`src/rtl/song_sequencer.sv`:
```
// Score player: walks a writable score RAM and drives the four-voice mixer control word.
// Each step holds its notes for a whole number of beats and ends with an all-hushed gap.
module song_sequencer #(
   parameter int TICKS_PER_BEAT = 25000000,
   parameter int GAP_TICKS      = 2500000,
   parameter int DEPTH          = 32,
   parameter int ADDR_W         = 5
) (
   input  logic              clk,
   input  logic              reset,
   input  logic              wr_en,
   input  logic [ADDR_W-1:0] wr_addr,
   input  logic [23:0]       wr_data,
   input  logic              start,
   input  logic              stop,
   input  logic              loop_en,
   output logic [31:0]       control,
   output logic              playing,
   output logic [ADDR_W-1:0] step_idx,
   output logic              done
);

   localparam int CNT_W = $clog2(15 * TICKS_PER_BEAT + 1);
   localparam logic [CNT_W-1:0]  TPB_C     = CNT_W'(TICKS_PER_BEAT);
   localparam logic [CNT_W-1:0]  NOTE_TRIM = CNT_W'(GAP_TICKS + 1);
   localparam logic [CNT_W-1:0]  GAP_LOAD  = CNT_W'(GAP_TICKS - 1);
   localparam logic [31:0]       HUSH_ALL  = 32'h000F_0000;
   localparam logic [ADDR_W-1:0] LAST_STEP = ADDR_W'(DEPTH - 1);

   typedef enum logic [1:0] {IDLE, FETCH, NOTE, GAP} state_t;

   state_t           state;
   logic [23:0]      score [DEPTH];
   logic [23:0]      word;
   logic [3:0]       dur;
   logic [CNT_W-1:0] note_load;
   logic [CNT_W-1:0] note_cnt;
   logic [CNT_W-1:0] gap_cnt;

   // Score RAM is not reset; contents survive a reset so a restart replays the song.
   always_ff @(posedge clk) begin
      if (wr_en) begin
         score[wr_addr] <= wr_data;
      end
   end

   always_comb begin
      word      = score[step_idx];
      dur       = word[23:20];
      note_load = CNT_W'(dur) * TPB_C - NOTE_TRIM;
   end

   // start and stop are one-cycle requests sampled on the clock edge; stop always wins.
   always_ff @(posedge clk or posedge reset) begin
      if (reset) begin
         state    <= IDLE;
         control  <= HUSH_ALL;
         playing  <= 1'b0;
         step_idx <= '0;
         done     <= 1'b0;
         note_cnt <= '0;
         gap_cnt  <= '0;
      end else begin
         done <= 1'b0;
         case (state)
            IDLE: begin
               control <= HUSH_ALL;
               if (start && !stop) begin
                  state    <= FETCH;
                  step_idx <= '0;
                  playing  <= 1'b1;
               end
            end

            FETCH: begin
               if (stop) begin
                  state    <= IDLE;
                  control  <= HUSH_ALL;
                  playing  <= 1'b0;
                  step_idx <= '0;
               end else if (dur != 4'd0) begin
                  state    <= NOTE;
                  control  <= {12'h000, word[19:0]};
                  note_cnt <= note_load;
               end else if (step_idx == '0 || !loop_en) begin
                  // An end marker at step 0 never loops, so an empty score cannot spin.
                  state    <= IDLE;
                  control  <= HUSH_ALL;
                  playing  <= 1'b0;
                  step_idx <= '0;
                  done     <= 1'b1;
               end else begin
                  step_idx <= '0;
               end
            end

            NOTE: begin
               if (stop) begin
                  state    <= IDLE;
                  control  <= HUSH_ALL;
                  playing  <= 1'b0;
                  step_idx <= '0;
               end else if (note_cnt == '0) begin
                  state           <= GAP;
                  control[19:16]  <= 4'hF;
                  gap_cnt         <= GAP_LOAD;
               end else begin
                  note_cnt <= note_cnt - 1'b1;
               end
            end

            GAP: begin
               if (stop) begin
                  state    <= IDLE;
                  control  <= HUSH_ALL;
                  playing  <= 1'b0;
                  step_idx <= '0;
               end else if (gap_cnt == '0) begin
                  control <= HUSH_ALL;
                  if (step_idx != LAST_STEP) begin
                     state    <= FETCH;
                     step_idx <= step_idx + ADDR_W'(1);
                  end else if (loop_en) begin
                     // Running off the last entry behaves like an end marker.
                     state    <= FETCH;
                     step_idx <= '0;
                  end else begin
                     state    <= IDLE;
                     playing  <= 1'b0;
                     step_idx <= '0;
                     done     <= 1'b1;
                  end
               end else begin
                  gap_cnt <= gap_cnt - 1'b1;
               end
            end

            default: begin
               state    <= IDLE;
               control  <= HUSH_ALL;
               playing  <= 1'b0;
               step_idx <= '0;
            end
         endcase
      end
   end

endmodule

```
`config.mk`:
```
export PLATFORM = ihp-sg13g2
export DESIGN_NAME = song_sequencer
export DESIGN_NICKNAME = d
export VERILOG_FILES = /design/src/rtl/song_sequencer.sv
export SDC_FILE = /design/constraint.sdc
export NUM_CORES = 1
export LEC_CHECK = 0
export BUFFER_PORTS_ARGS = -buffer_cell sg13g2_buf_2
export CELL_PAD_IN_SITES_DETAIL_PLACEMENT = 0
export CELL_PAD_IN_SITES_GLOBAL_PLACEMENT = 1
export CORE_AREA = 20 20 390 393
export CTS_CLUSTER_SIZE = 6
export DETAILED_ROUTE_END_ITERATION = 8
export DIE_AREA = 0 0 410 413
export PLACE_DENSITY = 0.83
export SLEW_MARGIN = 20
export SYNTH_ARGS = -nofsm -noshare
export SYNTH_HDL_FRONTEND = slang
export SYNTH_SLANG_ARGS = --single-unit
export TNS_END_PERCENT = 30
```
`constraint.sdc`:
```
create_clock -name clk -period 2.41 [get_ports clk]
set_clock_uncertainty 0.05 [all_clocks]
set_input_delay 0.1205 -clock clk [delete_from_list [all_inputs] [get_ports clk]]
set_output_delay 0.1205 -clock clk [all_outputs]
set_load 0.02 [all_outputs]
```
==> results.md, run 1 <==
- Clock-pin slew was measured on the worst setup and hold paths at 0.02 ns.
- Of the total synthesized cell area, the portion taken by AND, OR, NAND and NOR gates is 0.03813.
- The combined area of all synthesized cells is 73270 um^2.
- The share of synthesized area spent on multiplexers is 0.3121.
- The finished cells cover 89480 um^2.
- The number of instances in the synthesized netlist is 2798.
- The number of cell rows is 97.
- Summing all multi-input logic gate instances after layout gives 27950 um^2.
- The share of the core filled with cells in the final layout is 0.6602.
- The initial antenna violation count was 1.
- The setup total negative slack is 0 ns.
- The final worst-path cycle share is 0.9602.
- The sequential fraction of the synthesis area is 0.5716.
- Before antenna repair, the detailed router went through 5 iterations.
- The routed design has 144500 um of wire.
- The startpoint kind of the worst setup timing path is a flop.
- The nature of the critical path endpoint is a flop.
- The amount of wire on Metal4 after detailed routing is 2663 um.
- The largest buffer count on any clock path is 4.
- In this run, the number of DRC markers left after iteration 0 of detailed routing was 1261.
- Across all setup checks in the final design, the least slack found is 0.09587 ns.
- Setup repair after global routing left no endpoint under its margin.
- The initial cell density of the core is 0.5407.
- Cell internal power was estimated by the tool at 37.75 mW.
- The maximum level of the CTS H-tree is 5.
- The cell sitting at the root of the clock tree is a sg13g2_buf_16.
- The insertion delay of the later-clocked pin in the worst-skew pair is 0.41 ns.
- The residual antenna-violating net count after detailed routing is 0.
- The placed instance count is 3690.
- From left edge to right edge, the die measures 410 um.
- The distinct cell type count after synthesis is 41.
- Data on the critical path is required at its endpoint by 2.64 ns.
- The sum of Metal3 wire segment lengths after detailed routing is 65330 um.
- Of the total power, the clock network draws 0.385.
- The via density per instance is 6.336.
- The tool flagged a number of max-cap violations equal to 0.
- The total power per unit cell area is 511.2 nW/um^2.
- The path class of the tightest hold or removal check is input port to flop.
- The area of the die is 169300 um^2.
- The final count of pins violating max slew came to 0.
- The post-DP HPWL is 106400 um.
- The run finished, with violations left.
- Clock tree synthesis found a total of 855 sinks.
- Routability-driven placement finished with a final weighted congestion of 0.4714.
- The count of buffers added on input and output ports is 61.
- The biggest fanout along the worst timing path is 8.
- Counting flops and latches in the post-synthesis netlist gives 855.
- Of the total synthesized cell area, the portion taken by XOR and XNOR cells is 0.001189.
- The switching fraction of total power is 0.1745.
- The maximum number of pins on one net before global-route repair is 17.
- The number of antenna diodes in the final layout is 0.
- Timing analysis after detailed placement gives a worst setup slack of 0.03912 ns.
- The final number of hold-violating endpoints is 0.
- The compound-gate portion of the synthesized area was 0.03000.
- The register share of total power is 0.528.
- The CTS tree is done.
- The post-detailed-placement cell area is 79570 um^2.
- The relative max-transition margin is 0.6653.
- The average instance in the mapped netlist occupies 26.19 um^2.
- The count of final setup violators is 0.
- The worst IR drop on VDD is 10.53 mV.
- The share of final-layout standard cells stronger than drive strength 1 is 0.09778.
- The register area is 41890 um^2.
- The switching power is 7.982 mW.
- For the pin with the worst max-slew slack, the measured transition is 0.8393 ns.
- The net count of the finished layout is 3948.
- The worst setup path is of the flop to flop kind.
- The relative area change from synthesis to final layout is 22.11%.
- The die is 413 um tall.
- The number of setup buffers added after CTS is 0.
- The overall routing resource usage is 0.1095.
- The first-pass GRT wire length is 215000 um.
- The arrival time at the worst endpoint is 2.54 ns.
- The number of buffers inserted during clock tree synthesis is 192.
- The layout has 5712 filler cells.
- For this block, wires on Metal2 add up to 76470 um.
- Derived from the worst setup path, the maximum achievable clock frequency is 0.4321 GHz.
- The number of placed I/O pins is 74.
- The smallest clock period supported by the final layout is computed as 2.314 ns.
- The number of global-route vias before repair is 27012.
- Excluding fillers, the count of instances in the completed layout stands at 3927.
- The checks that failed: max-fanout violations.
- The average wire per standard cell is 36.79 um.
- The setup slack on the worst flop-to-flop path is 0.1 ns.
- In the synthesized netlist the dominant register cell turns out to be sg13g2_dfrbpq_1.
- Of the total power, combinational logic draws 0.087.
- Global routing finished with a remaining overflow of 0.
- For this run, design rule violations remaining after detail routing come to 0.
- The worst slack on hold paths is 0.1488 ns.
- The placeable core region is 135500 um^2.
- The routed layout has 24880 vias.
- The number of well taps is 0.
- By area, the combinational part of the netlist is dominated by multiplexers.
- For this run, the number of Yosys warnings is 1.
- The total power after layout is 45.74 mW.
- For this design the static power due to leakage is 3628 nW.
- The number of max-fanout violations in the final report was 1.
[worst max-delay path, cell delays in order (launching register included)]
cell	delay (ns)
sg13g2_dfrbpq_1	0.34
sg13g2_buf_1	0.36
sg13g2_buf_1	0.43
sg13g2_mux4_1	0.35
sg13g2_mux4_1	0.21
sg13g2_and2_1	0.09
sg13g2_a21oi_1	0.26
sg13g2_o21ai_1	0.10
[Yosys cell counts (all sizes together) (14+ instances only)]
cell	count	area [um^2]
a22oi	24	260.4
nand3	20	181.4
dfrbpq	855	41890
nor2	92	671.3
mux2	786	14260
nand2	62	457.2
a221oi	14	203.2
nor4	16	239.5
mux4	226	8611
nand2b	18	168.7
and2	19	172.4
inv	41	226.8
buf	351	3195
a21o	19	244.9
o21ai	119	1080
a21oi	44	410.1
nor3	31	295.7
[power by group through the flow]
stage / clock (mW) / combinational, mW / sequential [mW]
2_1_floorplan: 0 / 3.38 / 23.8
3_3_place_gp: 0 / 3.71 / 24.2
3_5_place_dp: 0 / 3.84 / 24.3
4_1_cts: 17.6 / 3.92 / 24.1
5_1_grt: 18.2 / 4.33 / 24.4
6_report: 17.6 / 3.97 / 24.2
[layer usage]
layer	GRT usage	vias up	share of wire
Metal1	-	12554	-
Metal2	0.2618	11886	0.53
Metal5	0	-	0.00010
Metal3	0.1817	436	0.45
Metal4	0.001444	4	0.018
[sequential cells by signal, summed over array words and instances, names as in the netlist]
signal and flops:
playing 1, done 1, score 768, control 20
note_cnt 29, step_idx 5, gap_cnt 29, state 2
[path summary, 6_finish.rpt]
| check | end | depth (start not counted) | startpoint |
|---|---|---|---|
| max in group asynchronous | note_cnt[0] | 6 | reset |
| setup / recovery | control[14] | 7 | step_idx[0] |
| hold reg to reg | gap_cnt[15] | 2 | gap_cnt[15] |
| setup reg to reg | control[14] | 7 | step_idx[0] |
| hold / removal | score[26][3] | 4 | wr_addr[3] |
| min in group asynchronous | note_cnt[20] | 3 | reset |
[area by class of cell]
class | instances | area share
Tie cell | 780 | 0.06327
Clock buffer | 208 | 0.1052
Multi-Input combinational cell | 1549 | 0.3124
Inverter | 41 | 0.002535
Sequential cell | 855 | 0.4681
Timing Repair Buffer | 494 | 0.04846
[what timing repair did]
| item | 4_1_cts | 5_1_grt |
|---|---|---|
| gates resized for setup | 1 | 7 |
| hold buffers | 29 | 0 |
| setup endpoints to repair | 1 | 7 |
| hold endpoints to repair | 174 | 0 |
[cell families (layout without fill, tap and decap cells)]
logic type | count (synthesis) | count (layout)
buffers and inverters | 392 | 743
multiplexers | 1012 | 1012
flip-flops | 855 | 855
XOR/XNOR | 6 | 6
AO/OA/AOI/OAI | 220 | 220
AND/OR/NAND/NOR | 311 | 311
other | 2 | 780
[cells in the final DEF, fill, tap and decap left out, types with 4 or more instances in the layout]
cell type             Yosys  final
sg13g2_dfrbpq_1         855    855
sg13g2_nor3_1            29     29
sg13g2_nand2_1           60     60
sg13g2_or4_1              7      7
sg13g2_buf_1            268    308
sg13g2_a21oi_1           42     42
sg13g2_nor2b_1           12     12
sg13g2_nand2b_1          17     17
sg13g2_a22oi_1           24     24
sg13g2_and2_1            19     19
sg13g2_or2_1              9      9
sg13g2_dlygate4sd3_1      0     29
sg13g2_tiehi              1    768
sg13g2_nand3_1           20     20
sg13g2_and3_1             6      6
sg13g2_and4_1             4      4
sg13g2_o21ai_1          119    119
sg13g2_nor4_1            10     10
sg13g2_buf_4             22     16
sg13g2_a221oi_1          14     14
sg13g2_nand3b_1           7      7
sg13g2_inv_1             39     39
sg13g2_buf_8             16      9
sg13g2_buf_16             4    207
sg13g2_nand4_1            5      5
sg13g2_nor4_2             6      6
sg13g2_tielo              1     12
sg13g2_mux4_1           226    226
sg13g2_xnor2_1            6      6
sg13g2_a21o_1            17     17
sg13g2_buf_2             41    133
sg13g2_mux2_1           786    786
sg13g2_nor2_1            91     91
Power figures use the tool's default switching activity.
==> inputs of run 2 (changes only) <==
Settings changed: CORE_AREA 20 20 390 393 to 20 20 479 482, DIE_AREA 0 0 410 413 to 0 0 499 502, PLACE_DENSITY 0.83 to 0.58.
==> run 2 against run 1 <==
Cell count rose by 0.38%; clock power barely moved; sequential share of layout area shrank 0.12 points; the flow still finishes with violations (max-fanout violations); first-iteration DRC count down 26%; hold slack worse by 0.044 ns; critical path type unchanged.
==> results.md, run 2 (same netlist as run 1, synthesis figures left out) <==
- The achievable clock frequency is 0.4452 GHz.
- The net count of the finished layout is 3963.
- The final reports fail on max-fanout violations.
- Setup repair after global routing left no endpoint under its margin.
- After detailed routing, the Metal3 layer carries 74010 um of wire.
- The number of placed I/O pins is 74.
- The static leakage power is 8148 nW.
- Clock-pin slew was measured on the worst setup and hold paths at 0.02 ns.
- In this run the power spent charging and discharging nets is 7.950 mW.
- Clock latency on the worst-skew pair, taken at its later pin, is 0.41 ns.
- In this run the register-to-register setup slack is 0.16 ns.
- TritonCTS built the clock tree.
- The relative area change from synthesis to final layout is 22.43%.
- The detail route stage leaves a number of antenna-violating nets equal to 0.
- The cell-internal power is 37.76 mW.
- Input and output buffers added on the ports amount to 61.
- The die extent in x is 499 um.
- The die outline height is 502 um.
- 0 antenna diodes ended up in the layout.
- The required time reported for the critical path endpoint is 2.65 ns.
- The largest registers in the layout are score (768), gap_cnt (29), note_cnt (29).
- The worst IR drop on VDD is 8.545 mV.
- In the final routing, the length of wire on Metal2 measures 81640 um.
- The worst slack on hold paths is 0.1047 ns.
- The maximum level of the CTS H-tree is 5.
- Of the available clock period, the critical path in the final layout requires 0.9321.
- The clock passes through at most 4 buffers.
- The setup slack after placement is -0.05565 ns.
- The worst setup path is captured at a flop.
- Summing internal, switching and leakage power gives 45.72 mW.
- The most critical setup path has its startpoint at step_idx[1].
- The setup total negative slack is 0 ns.
- The number of max-fanout violations in the final report is 1.
- The transition time at the pin with the least slew margin is 0.7045 ns.
- The via density per instance is 6.040.
- After detailed routing, the average wire length per cell comes to 39.64 um.
- The number of global-route vias before repair is 26530.
- The area of the die is 250500 um^2.
- The startpoint kind of the worst setup timing path is a flop.
- The path class of the tightest hold or removal check is input port to flop.
- The flow ran to the end, but the final reports show violations.
- The global route total overflow is 0.
- Of the total power, the share spent switching nets is 0.1739.
- The initial antenna violation count came to 1.
- Of the total power, registers draw 0.527.
- The clock sink total is 855.
- The relative max-transition margin is 0.7190.
- The launching point of the worst reg2reg path is step_idx[1].
- In the layout the commonest cells are sg13g2_dfrbpq_1 (854), sg13g2_mux2_1 (786), sg13g2_tiehi (768).
- The first-pass iteration count of the detailed router is 4.
- The post-detailed-route DRC marker count is 0.
- The number of flip-flops under the largest register name is 768.
- The critical path in this run is classified as flop to flop.
- Across all layers, the routed design uses 23811 vias.
- The number of buffers inserted during clock tree synthesis is 192.
- Routability-driven placement finished with a final weighted congestion of 0.4662.
- The biggest fanout along the worst timing path is 8.
- The final number of hold-violating endpoints is 0.
- The core region is 209700 um^2.
- The first global-routing pass estimated 223800 um of wire.
- The maximum number of pins on one net before global-route repair is 17.
- For the worst flop-to-flop path, the logic depth is 9.
- The worst setup slack after layout is 0.1636 ns.
- Summed over all nets, wire length on Metal4 after detailed routing comes to 505 um.
- The portion of total power attributed to combinational logic is 0.085.
- The library cell used most frequently in the layout, excluding fill and tap cells, is sg13g2_dfrbpq_1.
- The final count of pins violating max slew is 0.
- The placed instance count is 3704.
- The floorplan has 121 rows.
- Of the total power, the clock network draws 0.388.
- The number of max-cap violations is 0.
- The detailed router used layers up to and including Metal5.
- The post-DP HPWL is 114800 um.
- In this run the most critical hold path is launched from wr_addr[4].
- The filler cells instantiated in the layout total 11974.
- The worst hold path passes through 4 cells.
- In the final layout, the share of cells above drive strength 1 is 0.1027.
- For this floorplan the total number of well-tap instances is 0.
- At the end of the flow the core is filled with cells to 0.4279.
- Wires add up to 156300 um.
- The arrival time at the worst endpoint is 2.49 ns.
- The post-detailed-placement cell area is 79780 um^2.
- The finished layout holds 3942 standard cells, fillers aside.
- The detailed router's first-iteration violation count is 939.
- Counting I/O delays and the setup requirement, the final critical path takes 2.246 ns.
- The finished cells cover 89710 um^2.
- The buffer type at the clock tree root is sg13g2_buf_16.
- The count of final setup violators is 0.
- Power spread over the standard cell area amounts to 509.7 nW/um^2.
- The initial cell density of the core is 0.3495.
- In the global route stage, overall resource usage came out at 0.07992.
- The most flop-heavy register is score.
## run 2: critical path: stages, from the launching register on
cell and delay (ns):
sg13g2_dfrbpq_1 0.20, sg13g2_buf_2 0.17, sg13g2_buf_2 0.18, sg13g2_buf_1 0.30, sg13g2_buf_1 0.32, sg13g2_buf_1 0.29, sg13g2_mux4_1 0.20, sg13g2_mux4_1 0.21
sg13g2_a221oi_1 0.14, sg13g2_o21ai_1 0.07
## run 2: area by class of cell
type | count | area, um^2 | share of cell area
timing repair buffer | 509 | 4560 | 0.05083
tie | 780 | 5661 | 0.06310
inverter | 41 | 226.8 | 0.002528
clock buffer | 208 | 9413 | 0.1049
sequential | 855 | 41890 | 0.4669
multi-input combinational | 1549 | 27960 | 0.3117
## run 2: metal layers
layer / up-vias / track usage
Metal5: - / 0
Metal4: 8 / 0.0001984
Metal3: 88 / 0.1386
Metal2: 11107 / 0.1849
Metal1: 12608 / -
## run 2: final timing paths
| check | end |
|---|---|
| worst max-delay path | control[5] |
| worst min-delay path | score[28][3] |
| worst max register to register | control[5] |
| worst min register to register | gap_cnt[22] |
| max in group asynchronous | note_cnt[10] |
| min in group asynchronous | gap_cnt[8] |
## run 2: timing repair
action | 4_1_cts | 5_1_grt
resized for setup | 2 | 9
setup buffers | 0 | 1
hold buffers | 29 | 0
setup endpoints to repair | 3 | 26
endpoints found under the hold margin | 217 | 0
pin swaps | 1 | 2
## run 2: power by group through the flow
| stage | Clock [mW] | Sequential, mW | Combinational, mW |
|---|---|---|---|
| 2_1_floorplan | 0 | 23.8 | 3.38 |
| 3_3_place_gp | 0 | 24.2 | 3.82 |
| 3_5_place_dp | 0 | 24.2 | 3.84 |
| 4_1_cts | 17.9 | 24.1 | 3.92 |
| 5_1_grt | 18.5 | 24.3 | 4.32 |
| 6_report | 17.7 | 24.1 | 3.91 |
==> inputs of run 3 (changes only) <==
Settings changed: PLACE_DENSITY 0.58 to unset, PLACE_DENSITY_LB_ADDON set to 0.05.
==> run 3 against run 2 <==
The run still ends with max-fanout violations unresolved; maximum frequency up 1.1%; register-to-register slack better by 0.02 ns; cell count down 0.10%; via count up 1.6%; clock power about the same; die area unchanged.
==> results.md, run 3 (same netlist as run 1, synthesis figures left out) <==
- The run finished, with violations left.
- The final reports fail on max-fanout violations.
- The number of diodes added for antenna fixing is 0.
- CTS saw 855 sinks.
- For this run, the slowest stage of the critical path takes 0.30 ns.
- In the routed design, unresolved DRC markers number 0.
- The static leakage power is 8176 nW.
- The classification of the worst-slack hold path is input port to asynchronous set/reset pin.
- Of the total power, the share spent switching nets is 0.1757.
- The switching power is 8.052 mW.
- Leaving out fill and tap cells, the most frequent cells in the layout are sg13g2_dfrbpq_1 (854), sg13g2_mux2_1 (786), sg13g2_tiehi (768).
- For this run, the share of the core covered by cells in the final layout is 0.4274.
- Cell internal power was estimated by the tool at 37.76 mW.
- The required time reported for the critical path endpoint is 2.64 ns.
- For this configuration, the core starts out at a cell density of 0.3495.
- The clock input transition at the sequential cells of the worst setup and hold paths is 0.02 ns.
- The largest buffer count on any clock path is 4.
- The signal on the critical path passes through buf_2, buf_1, buf_1, buf_1, mux4_1, mux4_1, mux2_1, o21ai_1.
- Clock tree synthesis selected as its root buffer the cell sg13g2_buf_16.
- The maximum level of the CTS H-tree is 5.
- The overall routing resource usage is 0.08334.
- In the final layout, the registers with the most flip-flops are score (768), gap_cnt (29), note_cnt (29).
- The most frequent cell on the critical path is sg13g2_buf_1.
- The number of max-fanout violations in the final report is 1.
- The first-pass iteration count of the detailed router is 4.
- Setup repair after global routing left no endpoint under its margin.
- The number of global-route vias before repair is 26994.
- TritonCTS built the clock tree.
- The final count of pins violating max slew was 0.
- The final critical delay including setup and external delays is 2.222 ns.
- The maximum number of pins on one net before global-route repair is 17.
- The portion of total power attributed to combinational logic is 0.087.
- The via density per instance is 6.142.
- The first routing iteration left 902 violations.
- The wire-length estimate of the detail-placed layout is 120800 um.
- The average wire per standard cell is 41.41 um.
- The total power per unit cell area is 511.3 nW/um^2.
- The floorplan step defined a die boundary enclosing 250500 um^2.
- The global route total overflow is 0.
- The final layout contains 3959 nets.
- The part of the power in the clock network is 0.387.
- Of the total power, registers draw 0.526.
- The insertion delay of the later-clocked pin in the worst-skew pair is 0.42 ns.
- The die extent in x is 499 um.
- The initial antenna violation count is 0.
- The relative area change from synthesis to final layout is 22.29%.
- The core region is 209700 um^2.
- The setup total negative slack is 0 ns.
- Data on the critical path arrives at its endpoint at 2.46 ns.
- The largest individual stage delay along the critical path comes from the cell sg13g2_mux4_1.
- IR analysis of the VDD net gives a maximum drop of 6.205 mV.
- The startpoint kind of the worst setup timing path is a flop.
- Measured against its own limit, the worst slew margin works out to 0.6676.
- After clock tree synthesis, the setup repair step added 0 buffers.
- Dividing the final minimum period by the clock period gives 0.9220.
- The transition time at the pin with the least slew margin is 0.8334 ns.
- The share of final-layout standard cells stronger than drive strength 1 is 0.1039.
- The type of the worst setup path is flop to flop.
- The commonest non-fill, non-tap cell in the layout is sg13g2_dfrbpq_1.
- The detail route stage leaves a number of antenna-violating nets equal to 0.
- The number of cell rows is 121.
- For this design the top-level I/O count stands at 74.
- For this block, the routed nets add up to 163100 um of wire.
- The die is 502 um tall.
- The achievable clock frequency is 0.4500 GHz.
- The worst slack on hold paths is 0.1918 ns.
- The final number of hold-violating endpoints is 0.
- During tapcell insertion the tool placed 0 well taps.
- The most flop-heavy register is score.
- The count of final setup violators is 0.
- Buffers inserted during clock tree synthesis total 192.
- The first-pass GRT wire length is 233600 um.
- The number of flip-flops under the largest register name is 768.
- After filler insertion, the fill cell instance count of the layout stands at 11884.
- The biggest fanout along the worst timing path is 7.
- For this block, the via count after detailed routing is 24188.
- Routability-driven placement finished with a final weighted congestion of 0.4592.
- The number of buffer cells added on primary ports is 61.
- The nature of the critical path endpoint is a flop.
- Max-cap violations in this run came to 0.
-- run 3: cell count changes in the layout (fill, tap and decap cells not counted) --
| cell | delta |
|---|---|
| sg13g2_buf_2 | +18 |
| sg13g2_buf_4 | -12 |
| sg13g2_buf_1 | -9 |
| sg13g2_a21oi_1 | +2 |
| sg13g2_a21oi_2 | -2 |
| sg13g2_dlygate4sd3_1 | -1 |
-- run 3: layer usage --
metal | routed length, um | part of all wire | vias up | track usage
Metal5 | 0 | 0 | - | 0
Metal4 | 1379 | 0.0085 | 0 | 0.0007938
Metal3 | 75510 | 0.46 | 182 | 0.1416
Metal2 | 86180 | 0.53 | 11410 | 0.1960
Metal1 | - | - | 12596 | -
-- run 3: layout make-up --
| class | count | area (um^2) | area share |
|---|---|---|---|
| Sequential cell | 855 | 41890 | 0.4675 |
| Multi-Input combinational cell | 1549 | 27950 | 0.3119 |
| Clock buffer | 208 | 9413 | 0.1050 |
| Tie cell | 780 | 5661 | 0.06317 |
| Timing Repair Buffer | 505 | 4467 | 0.04985 |
| Inverter | 41 | 226.8 | 0.002531 |
-- run 3: worst max-delay path, delay by kind of cell (launching register included) --
| family | cells | cell delay [ns] |
|---|---|---|
| buf+inv | 4 | 1.01 |
| mux | 3 | 0.68 |
| flops | 1 | 0.25 |
| compound gates | 1 | 0.09 |
-- run 3: repair_timing --
| item | 4_1_cts | 5_1_grt |
|---|---|---|
| endpoints found under the setup margin | 5 | 41 |
| pin swaps | 0 | 2 |
| resized for setup | 3 | 12 |
| hold buffers | 28 | 0 |
| hold endpoints to repair | 218 | 0 |
-- run 3: worst paths after layout --
path | slack [ns] | from | cells past startpoint | to
max in group asynchronous | 1.65 | reset | 5 | gap_cnt[6]
hold / removal | 0.19 | reset | 2 | note_cnt[0]
hold reg to reg | 0.24 | gap_cnt[22] | 2 | gap_cnt[22]
setup reg to reg | 0.19 | step_idx[1] | 8 | control[17]
min in group clk | 0.22 | wr_data[16] | 3 | score[10][16]
setup / recovery | 0.19 | step_idx[1] | 8 | control[17]
-- run 3: power groups by stage --
stage / Sequential (mW) / Combinational, mW / Clock (mW)
2_1_floorplan: 23.8 / 3.38 / 0
3_3_place_gp: 24.2 / 3.86 / 0
3_5_place_dp: 24.3 / 3.92 / 0
4_1_cts: 24.1 / 4.00 / 17.9
5_1_grt: 24.3 / 4.39 / 18.5
6_report: 24.1 / 3.97 / 17.7
-- run 3: per-stage QoR --
| step | cells | setup WS [ns] | total power [mW] | area [um^2] |
|---|---|---|---|---|
| 6_report | 3938 | 0.1880 | 45.82 | 89610 |
| 5_1_grt | 3938 | 0.005879 | 47.25 | 89610 |
| 3_5_place_dp | 3702 | -0.06190 | 28.18 | 79700 |
| 3_3_place_gp | 3702 | -0.05055 | 28.02 | 79700 |
| 2_1_floorplan | 3576 | 0.4414 | 27.14 | 78920 |
| 4_1_cts | 3938 | 0.007415 | 46.02 | 89580 |
